[src/rtl/flash_loader_pkg.sv]
// Shared command/response bytes and FSM state encoding for the debug flash loader.
package flash_loader_pkg;

  localparam logic [7:0] CMD_W = 8'h57;
  localparam logic [7:0] CMD_R = 8'h52;
  localparam logic [7:0] CMD_G = 8'h47;

  localparam logic [7:0] ACK = 8'h06;
  localparam logic [7:0] NAK = 8'h15;
  localparam logic [7:0] UNK = 8'h3F;

  typedef enum logic [3:0] {
    IDLE, ADDR_H, ADDR_L, COUNT, DAT_H, DAT_L, WRITE, CHECK,
    RD_ISSUE, RD_WAIT, SEND_H, SEND_L, RESP
  } state_t;

  // States in which a host byte may be consumed.
  function automatic logic collects(state_t s);
    return s inside {IDLE, ADDR_H, ADDR_L, COUNT, DAT_H, DAT_L, CHECK};
  endfunction

endpackage

[src/rtl/loader_tx_hold.sv]
// Single-entry response byte holding register with valid/ready handshake.
module loader_tx_hold (
  input  logic       clk,
  input  logic       rst,
  input  logic       load,
  input  logic [7:0] load_data,
  output logic [7:0] tx_data,
  output logic       tx_valid,
  input  logic       tx_ready
);

  always_ff @(posedge clk) begin
    if (rst) begin
      tx_valid <= 1'b0;
      tx_data  <= '0;
    end else if (load) begin
      tx_valid <= 1'b1;
      tx_data  <= load_data;
    end else if (tx_valid && tx_ready) begin
      tx_valid <= 1'b0;
    end
  end

endmodule

[src/rtl/flash_loader.sv]
// Host-command decoder that writes/reads the program flash and halts/releases the core.
module flash_loader
  import flash_loader_pkg::*;
#(
  parameter int unsigned ADDR_W        = 14,
  parameter int unsigned RD_LAT        = 2,
  parameter bit          HALT_ON_RESET = 1'b1
) (
  input  logic              clk,
  input  logic              rst,
  input  logic [7:0]        rx_data,
  input  logic              rx_valid,
  output logic              rx_ready,
  output logic [7:0]        tx_data,
  output logic              tx_valid,
  input  logic              tx_ready,
  output logic [ADDR_W-1:0] flash_addr,
  output logic [15:0]       flash_d,
  output logic              flash_we,
  input  logic [15:0]       flash_q,
  output logic              cpu_halt,
  output logic              cpu_rst
);

  localparam int unsigned WAIT_W = (RD_LAT > 2) ? $clog2(RD_LAT) : 1;
  localparam logic [WAIT_W-1:0] WAIT_LAST = WAIT_W'(RD_LAT - 2);

  state_t state, state_nxt;
  logic [ADDR_W-1:0] addr, addr_nxt;
  logic [7:0]  addr_hi, addr_hi_nxt, data_hi, data_hi_nxt, word_lo, word_lo_nxt;
  logic [7:0]  sum, sum_nxt, sum_in, resp, resp_nxt, tx_byte;
  logic [8:0]  cnt, cnt_nxt;
  logic [15:0] word, word_nxt;
  logic [WAIT_W-1:0] wait_cnt, wait_nxt;
  logic        is_wr, is_wr_nxt, halt, halt_nxt, crst, crst_nxt;
  logic        rx_fire, tx_load;

  assign rx_ready   = !rst && collects(state);
  assign rx_fire    = rx_valid && rx_ready;
  assign sum_in     = sum + rx_data;
  assign flash_we   = !rst && (state == WRITE);
  assign flash_addr = addr;
  assign flash_d    = word;
  assign cpu_halt   = halt;
  assign cpu_rst    = crst;

  loader_tx_hold u_tx_hold (
    .clk       (clk),
    .rst       (rst),
    .load      (tx_load),
    .load_data (tx_byte),
    .tx_data   (tx_data),
    .tx_valid  (tx_valid),
    .tx_ready  (tx_ready)
  );

  always_ff @(posedge clk) begin
    if (rst) state <= IDLE;
    else     state <= state_nxt;
  end

  always_ff @(posedge clk) begin
    if (rst) begin
      addr     <= '0;
      addr_hi  <= '0;
      data_hi  <= '0;
      word_lo  <= '0;
      sum      <= '0;
      resp     <= '0;
      cnt      <= '0;
      word     <= '0;
      wait_cnt <= '0;
      is_wr    <= 1'b0;
      halt     <= HALT_ON_RESET;
      crst     <= 1'b0;
    end else begin
      addr     <= addr_nxt;
      addr_hi  <= addr_hi_nxt;
      data_hi  <= data_hi_nxt;
      word_lo  <= word_lo_nxt;
      sum      <= sum_nxt;
      resp     <= resp_nxt;
      cnt      <= cnt_nxt;
      word     <= word_nxt;
      wait_cnt <= wait_nxt;
      is_wr    <= is_wr_nxt;
      halt     <= halt_nxt;
      crst     <= crst_nxt;
    end
  end

  always_comb begin
    state_nxt   = state;
    addr_nxt    = addr;
    addr_hi_nxt = addr_hi;
    data_hi_nxt = data_hi;
    word_lo_nxt = word_lo;
    sum_nxt     = sum;
    resp_nxt    = resp;
    cnt_nxt     = cnt;
    word_nxt    = word;
    wait_nxt    = wait_cnt;
    is_wr_nxt   = is_wr;
    halt_nxt    = halt;
    crst_nxt    = 1'b0;
    tx_load     = 1'b0;
    tx_byte     = '0;
    case (state)
      IDLE: if (rx_fire) begin
        case (rx_data)
          CMD_W: begin halt_nxt = 1'b1; is_wr_nxt = 1'b1; sum_nxt = '0; state_nxt = ADDR_H; end
          CMD_R: begin halt_nxt = 1'b1; is_wr_nxt = 1'b0; sum_nxt = '0; state_nxt = ADDR_H; end
          CMD_G: begin halt_nxt = 1'b0; crst_nxt = 1'b1; resp_nxt = ACK; state_nxt = RESP; end
          default: begin resp_nxt = UNK; state_nxt = RESP; end
        endcase
      end
      ADDR_H: if (rx_fire) begin
        addr_hi_nxt = rx_data; sum_nxt = sum_in; state_nxt = ADDR_L;
      end
      ADDR_L: if (rx_fire) begin
        addr_nxt = ADDR_W'({addr_hi, rx_data}); sum_nxt = sum_in; state_nxt = COUNT;
      end
      COUNT: if (rx_fire) begin
        cnt_nxt   = (rx_data == 8'd0) ? 9'd256 : {1'b0, rx_data};
        sum_nxt   = sum_in;
        state_nxt = is_wr ? DAT_H : RD_ISSUE;
      end
      DAT_H: if (rx_fire) begin
        data_hi_nxt = rx_data; sum_nxt = sum_in; state_nxt = DAT_L;
      end
      DAT_L: if (rx_fire) begin
        word_nxt = {data_hi, rx_data}; sum_nxt = sum_in; state_nxt = WRITE;
      end
      WRITE: begin
        addr_nxt  = addr + ADDR_W'(1);
        cnt_nxt   = cnt - 9'd1;
        state_nxt = (cnt == 9'd1) ? CHECK : DAT_H;
      end
      // The checksum byte is consumed here and its verdict loaded straight into tx.
      CHECK: if (rx_fire) begin
        tx_load   = 1'b1;
        tx_byte   = (sum_in == 8'd0) ? ACK : NAK;
        state_nxt = RESP;
      end
      RD_ISSUE: begin
        wait_nxt  = '0;
        state_nxt = RD_WAIT;
      end
      RD_WAIT: begin
        if (wait_cnt == WAIT_LAST) state_nxt = SEND_H;
        else                       wait_nxt  = wait_cnt + WAIT_W'(1);
      end
      // Entry cycle of SEND_H is RD_LAT cycles after RD_ISSUE, so flash_q is valid.
      SEND_H: begin
        if (!tx_valid) begin
          tx_load     = 1'b1;
          tx_byte     = flash_q[15:8];
          word_lo_nxt = flash_q[7:0];
        end else if (tx_ready) begin
          state_nxt = SEND_L;
        end
      end
      SEND_L: begin
        if (!tx_valid) begin
          tx_load = 1'b1;
          tx_byte = word_lo;
        end else if (tx_ready) begin
          addr_nxt = addr + ADDR_W'(1);
          cnt_nxt  = cnt - 9'd1;
          if (cnt == 9'd1) begin
            resp_nxt  = ACK;
            state_nxt = RESP;
          end else begin
            state_nxt = RD_ISSUE;
          end
        end
      end
      RESP: begin
        if (!tx_valid) begin
          tx_load = 1'b1;
          tx_byte = resp;
        end else if (tx_ready) begin
          state_nxt = IDLE;
        end
      end
      default: state_nxt = IDLE;
    endcase
  end

endmodule
[config.mk]
export PLATFORM = asap7
export DESIGN_NAME = flash_loader
export DESIGN_NICKNAME = d
export VERILOG_FILES = /design/src/rtl/flash_loader_pkg.sv /design/src/rtl/loader_tx_hold.sv /design/src/rtl/flash_loader.sv
export SDC_FILE = /design/constraint.sdc
export NUM_CORES = 1
export LEC_CHECK = 0
export BUFFER_PORTS_ARGS = -buffer_cell BUFx4_ASAP7_75t_R
export CORE_MARGIN = 1.5
export CORE_UTILIZATION = 63
export CORNER = TC
export DETAILED_ROUTE_END_ITERATION = 16
export GPL_TIMING_DRIVEN = 0
export MAX_ROUTING_LAYER = M5
export PLACE_DENSITY = 0.87
export SYNTH_ARGS = -nofsm -noshare
export SYNTH_HDL_FRONTEND = slang
export SYNTH_SLANG_ARGS = --single-unit
[constraint.sdc]
# times in ps, capacitances in fF
create_clock -name clk -period 1210 [get_ports clk]
set_input_delay 181.5 -clock clk [delete_from_list [all_inputs] [get_ports clk]]
set_output_delay 181.5 -clock clk [all_outputs]
set_load 2 [all_outputs]
==> flow_metrics.env, run 1 <==
export IMPL_grt_overflow_total=0
export IMPL_cts_buffers=9
export IMPL_m3WireLength_um=785
export IMPL_m2_length_um=593
export IMPL_ctsResizeCount=0
export IMPL_gp_congestion=0.618
export IMPL_period_share=0.425
export IMPL_worstPathMaxFanout=10
export IMPL_grt_pass1_vias=5308
export IMPL_drt_iter0_markers=154
export IMPL_fin_nets=708
export IMPL_row_count=39
export IMPL_grt_usage=0.132
export IMPL_regArea_um2=25.4
export IMPL_via_per_inst=7.58
export IMPL_portBuffers=66
export IMPL_hold_path_class="flip-flop to flip-flop"
export IMPL_max_freq_ghz=1.94
export IMPL_dr_total_vias=5776
export IMPL_rsz0062_at_grt="no"
export IMPL_crit_path_start_kind="primary input"
export IMPL_critPathArrivalTime_ps=333
export IMPL_avgSynthCellArea_um2=0.122
export IMPL_wl_mm=1.62
export IMPL_power_density_nw_per_um2=3670
export IMPL_drtPass1Iterations=4
export IMPL_setup_viol_count_final=0
export IMPL_synth_distinct_cells=33
export IMPL_fin_total_pwr_mw=0.311
export IMPL_die_height_um=13.8
export IMPL_dp_hpwl_mm=1.23
export IMPL_timing_hold_ws_ps=51.1
export IMPL_clkTransAtPathRegs_ps=29
export IMPL_cts_tree="built"
export IMPL_post_route_drc_count=0
export IMPL_multi_input_area_um2=41.7
export IMPL_syn_to_final_growth_pct=15.4
export IMPL_clock_skew_ps=4.86
export IMPL_grt_start_max_net_pins=16
export IMPL_drive_gt1_frac=0.387
export IMPL_cts_setup_buffers=0
export IMPL_die_area_um2=190
export IMPL_clk_latency_ps=67
export IMPL_initial_core_util=0.648
export IMPL_ir_drop_uv=2380
export IMPL_cp_end_kind="output port"
export IMPL_netlist_instances=602
export IMPL_worstMarginPinSlew_ps=75.3
export IMPL_nFillCells=616
export IMPL_critical_path_class="primary input to output port"
export IMPL_syn_nets=631
export IMPL_hold_buffers=0
export IMPL_cap_violations=0
export IMPL_worst_slew_margin_rel=0.765
export IMPL_synth_warnings=1
export IMPL_ios=71
export IMPL_grt_pass1_wl_mm=2.55
export IMPL_htree_num_levels=3
export IMPL_root_buffer="BUFx4"
export IMPL_avgRoutedWirePerCell_um=2.13
export IMPL_fin_setup_tns_ps=0
export IMPL_m4WireLength_um=171
export IMPL_syn_area_um2=73.3
export IMPL_finalCriticalPeriod_ps=515
export IMPL_die_w_um=13.8
export IMPL_most_common_layout_cells="87 x DFFHQNx1, 75 x BUFx4, 68 x INVx1, 63 x NAND2x1, 50 x OA211x2"
export IMPL_core_area_um2=113
export IMPL_status="complete, no violations"
export IMPL_yosysSeqAreaShare=0.346
export IMPL_p_leak_nw=85.2
export IMPL_antenna_violating_nets_post_route=0
export IMPL_clock_sinks=87
export IMPL_diodes=0
export IMPL_required_ps=1029
export IMPL_hold_viol=0
export IMPL_clk_path_buf_depth=2
export IMPL_synth_seq_cells=87
export IMPL_drv_slew=0
export IMPL_layout_commonest_cell="DFFHQNx1"
[flip-flops by register name (all words and copies together), names as in the netlist]
name                cells
data_hi                 8
state                   4
flash_d                16
u_tx_hold.tx_data       8
cpu_rst                 1
sum                     8
is_wr                   1
addr_hi                 6
cnt                     9
resp                    2
word_lo                 8
flash_addr             14
cpu_halt                1
u_tx_hold.tx_valid      1
[routing by layer]
| metal | track usage | vias up | part of all wire |
|---|---|---|---|
| M3 | 0.200 | 389 | 0.48 |
| M4 | 0.0230 | 75 | 0.11 |
| M6 | - | 0 | 0 |
| M7 | - | - | 0 |
| M1 | - | 2237 | - |
| M2 | 0.234 | 3075 | 0.37 |
| M5 | 0.0394 | 0 | 0.046 |
[worst paths after layout]
kind	slack (ps)	from	endpoint	cells past startpoint
setup / recovery	695	rst	flash_we	5
hold / removal	51	cpu_halt	cpu_halt	1
setup reg to reg	814	sum[0]	u_tx_hold.tx_data[0]	9
hold reg to reg	51	cpu_halt	cpu_halt	1
[Yosys cell counts (all sizes together)]
library cell	count	area, µm²
OA21	27	2.76
OAI22	7	1.02
MAJ	1	0.131
AO21	47	4.11
AND2	26	2.27
AND4	7	0.714
OR2	17	1.49
NOR2	21	1.84
BUF	44	3.21
AOI211	2	0.350
AOI21	21	2.45
OA222	1	0.175
OR5	2	0.233
DFFHQN	87	25.4
OR3	20	1.75
AO32	3	0.350
OA211	50	5.83
XOR2	5	0.802
AO31	2	0.467
AOI221	1	0.204
OAI21	13	1.52
AND5	3	0.350
OR4	15	1.53
NAND2	63	5.51
INV	70	3.09
AO221	8	1.17
XNOR2	8	1.28
FA	1	0.204
NAND3	1	0.160
AO22	9	1.18
AOI22	1	0.146
AND3	19	1.66
[kinds of logic after synthesis]
kind of cell / share of synthesized area
xor+xnor: 0.0284
flops: 0.346
compound gates: 0.296
buf+inv: 0.0859
simple gates: 0.239
fa+ha+maj: 0.00457
[metrics by stage]
stage	area (µm²)	worst slack, ps	utilization	instances
2_1_floorplan	73.3	689	-	602
3_3_place_gp	82.3	658	0.728	746
3_5_place_dp	82.3	652	0.728	746
4_1_cts	84.6	697	0.748	762
5_1_grt	84.6	690	0.748	762
6_report	84.6	695	0.748	762
[layout make-up]
cell class                      count  share of cell area
Multi-Input combinational cell    401               0.492
Sequential cell                    87               0.300
Clock inverter                      4             0.00431
Inverter                           70              0.0365
Buffer                             44              0.0379
Tap cell                           78              0.0269
Timing Repair Buffer               66              0.0796
Clock buffer                       12              0.0226
[power by group]
group | switching, mW | internal (mW)
clock network | 0.0323 | 0.0331
registers | 0.00903 | 0.103
logic | 0.0723 | 0.0608
total | 0.114 | 0.197
[worst max-delay path, cell delays in order]
cell,delay [ps]
BUFx4,25
INVx1,27
BUFx2,42
AND3x1,30
BUFx4,25
Note: power is estimated with default switching activity, not from simulation.
==> run 2, diff against run 1 <==
Settings changed: ABC_AREA from default to 1, CORE_UTILIZATION 63 to 53, PLACE_DENSITY 0.87 to 0.78.
Clock period 1210 ps to 430 ps, I/O delays scaled along.
==> flow_metrics.env, run 2 <==
export IMPL_die_area_um2=227
export IMPL_fin_setup_tns_ps=0
export IMPL_layout_commonest_cell="INVx1"
export IMPL_clock_sinks=87
export IMPL_worst_path_largest_cell_delay_ps=77
export IMPL_diodes=0
export IMPL_internal_power_mw=0.677
export IMPL_syn_area_um2=77.3
export IMPL_drive_gt1_frac=0.371
export IMPL_status="complete, no violations"
export IMPL_portBuffers=66
export IMPL_row_count=44
export IMPL_grt_start_max_net_pins=16
export IMPL_post_layout_nonfiller_instances=823
export IMPL_worst_slew_margin_rel=0.750
export IMPL_p_comb_frac=0.500
export IMPL_synthTopCellsByArea="DFFHQNx1 33%, NAND2x1 8.5%, OA21x2 8.5%"
export IMPL_grt_pass1_wl_mm=2.55
export IMPL_cap_violations=0
export IMPL_numPlacedInstances=807
export IMPL_ios=71
export IMPL_synth_comb_area_leader="compound AO/OA/AOI/OAI gates"
export IMPL_syn_to_final_growth_pct=15.0
export IMPL_grt_overflow_total=0
export IMPL_synth_distinct_cells=37
export IMPL_clkTransAtPathRegs_ps=27
export IMPL_p_sw_frac=0.382
export IMPL_htree_num_levels=3
export IMPL_setup_viol_count_final=0
export IMPL_antenna_violating_nets_post_route=0
export IMPL_avgSynthCellArea_um2=0.118
export IMPL_synth_commonest_cells="111 x INVx1, 87 x DFFHQNx1, 75 x NAND2x1"
export IMPL_drtPass1Iterations=3
export IMPL_syn_nets=682
export IMPL_finalCriticalPeriod_ps=358
export IMPL_ctsResizeCount=0
export IMPL_power_switching_mw=0.418
export IMPL_cts_tree="built"
export IMPL_required_ps=485
export IMPL_clk_path_buf_depth=2
export IMPL_ir_drop_uv=3310
export IMPL_top_layer_used="M5"
export IMPL_synthArstFlopShare=0
export IMPL_largest_register_ffs=16
export IMPL_initial_core_util=0.540
export IMPL_synth_compound_area_frac=0.278
export IMPL_post_route_drc_count=0
export IMPL_max_freq_ghz=2.79
export IMPL_rsz0062_at_grt="no"
export IMPL_avgRoutedWirePerCell_um=1.91
export IMPL_die_w_um=15.1
export IMPL_cts_setup_buffers=0
export IMPL_seqPwrFrac=0.332
export IMPL_synth_ff_type="DFFHQNx1"
export IMPL_fin_nets=759
export IMPL_clk_latency_ps=67
export IMPL_clock_skew_ps=4.53
export IMPL_cts_buffers=9
export IMPL_grt_usage=0.112
export IMPL_synth_seq_cells=87
export IMPL_synth_largest_area_cell="DFFHQNx1"
export IMPL_p_leak_nw=89.1
export IMPL_critPathArrivalTime_ps=413
export IMPL_synth_xor_area_frac=0.0394
export IMPL_gp_congestion=0.609
export IMPL_worstMarginPinSlew_ps=79.9
export IMPL_root_buffer="BUFx4"
export IMPL_crit_path_start_kind="flip-flop"
export IMPL_synth_most_common_cell="INVx1"
export IMPL_drv_slew=0
export IMPL_hold_path_class="primary input to flip-flop"
export IMPL_yosysSeqAreaShare=0.328
export IMPL_clockPowerShare=0.168
export IMPL_synth_warnings=1
export IMPL_period_share=0.833
export IMPL_synth_fa_ha_area_frac=0.00264
export IMPL_wl_mm=1.57
export IMPL_critical_path_class="flip-flop to flip-flop"
export IMPL_grt_pass1_vias=5370
export IMPL_netlist_instances=653
export IMPL_m4WireLength_um=113
export IMPL_die_height_um=15.1
export IMPL_path_cells="INVx3, NOR2x2, NAND2x2, INVx2, OA21x2, AO21x1, AOI21x1, INVx2, BUFx6f, AOI21x1, OA21x2"
export IMPL_drt_iter0_markers=119
export IMPL_synthSimpleGateAreaFrac=0.246
export IMPL_most_common_layout_cells="111 x INVx1, 87 x DFFHQNx1, 75 x NAND2x1, 75 x BUFx4, 64 x OA21x2"
export IMPL_cp_slowest_cell="DFFHQNx1"
export IMPL_core_area_um2=143
export IMPL_cp_end_kind="flip-flop"
export IMPL_dr_total_vias=5547
export IMPL_worstPathMaxFanout=10
export IMPL_timing_hold_ws_ps=25.7
export IMPL_m3WireLength_um=776
export IMPL_dp_hpwl_mm=1.22
export IMPL_hold_buffers=0
export IMPL_power_density_nw_per_um2=12300
export IMPL_hold_viol=0
export IMPL_synth_top_area_frac=0.328
export IMPL_m2_length_um=618
export IMPL_via_per_inst=6.74
-- run 2: changes by cell type after synthesis, sizes merged, moves of 15 or more --
cell   previous run  this run
INV              70       120
OA21             27        64
NOR2             21        52
OA211            50        24
AOI21            21        42
NAND2            63        81
OR3              20         2
AO21             47        32
-- run 2: layer usage --
layer,GRT usage,vias to the layer above
M1,-,2253
M2,0.186,2987
M3,0.178,246
M4,0.0208,61
M5,0.0298,0
M6,-,0
M7,-,-
-- run 2: final timing paths --
check / from / end / slack, ps / cells past startpoint
max: state[2] / cnt[6] / 72 / 11
min: flash_q[3] / word_lo[3] / 26 / 2
max reg2reg: state[2] / cnt[6] / 72 / 11
min reg2reg: cpu_halt / cpu_halt / 52 / 1
-- run 2: kinds of logic after synthesis --
kind of cell | after synthesis
AO/OA/AOI/OAI | 196
XOR/XNOR | 19
adder cells (fa/ha/maj) | 1
buffers and inverters | 150
flip-flops | 87
AND/OR/NAND/NOR | 200
-- run 2: metrics by stage --
stage / worst slack, ps / util / area (µm²) / power (mW)
2_1_floorplan: 107 / - / 77.3 / 0.835
3_3_place_gp: 80.3 / 0.605 / 86.6 / 0.915
3_5_place_dp: 75.9 / 0.605 / 86.6 / 0.921
4_1_cts: 72.4 / 0.621 / 88.9 / 1.10
5_1_grt: 55.5 / 0.621 / 88.9 / 1.13
6_report: 71.7 / 0.621 / 88.9 / 1.09
-- run 2: worst max-delay path: cells and delay by family, from the launching register on --
kind / cells / cell delay [ps]
AND/OR/NAND/NOR: 2 / 44
flip-flops: 1 / 77
buffers and inverters: 4 / 91
AO/OA/AOI/OAI: 5 / 130
-- run 2: final cells by class --
cell class / instances / area (µm²)
Buffer: 30 / 2.71
Clock buffer: 13 / 1.97
Inverter: 120 / 5.45
Fill cell: 806 / 54.2
Timing Repair Buffer: 66 / 6.74
Multi-Input combinational cell: 416 / 43.7
Sequential cell: 87 / 25.4
Clock inverter: 3 / 0.321
Tap cell: 88 / 2.57
-- run 2: power groups by stage --
stage / Sequential, mW / Combinational [mW] / Clock [mW]
3_5_place_dp: 0.375 / 0.547 / 0
5_1_grt: 0.366 / 0.573 / 0.193
6_report: 0.363 / 0.547 / 0.184
2_1_floorplan: 0.371 / 0.465 / 0
3_3_place_gp: 0.374 / 0.541 / 0
4_1_cts: 0.363 / 0.549 / 0.185
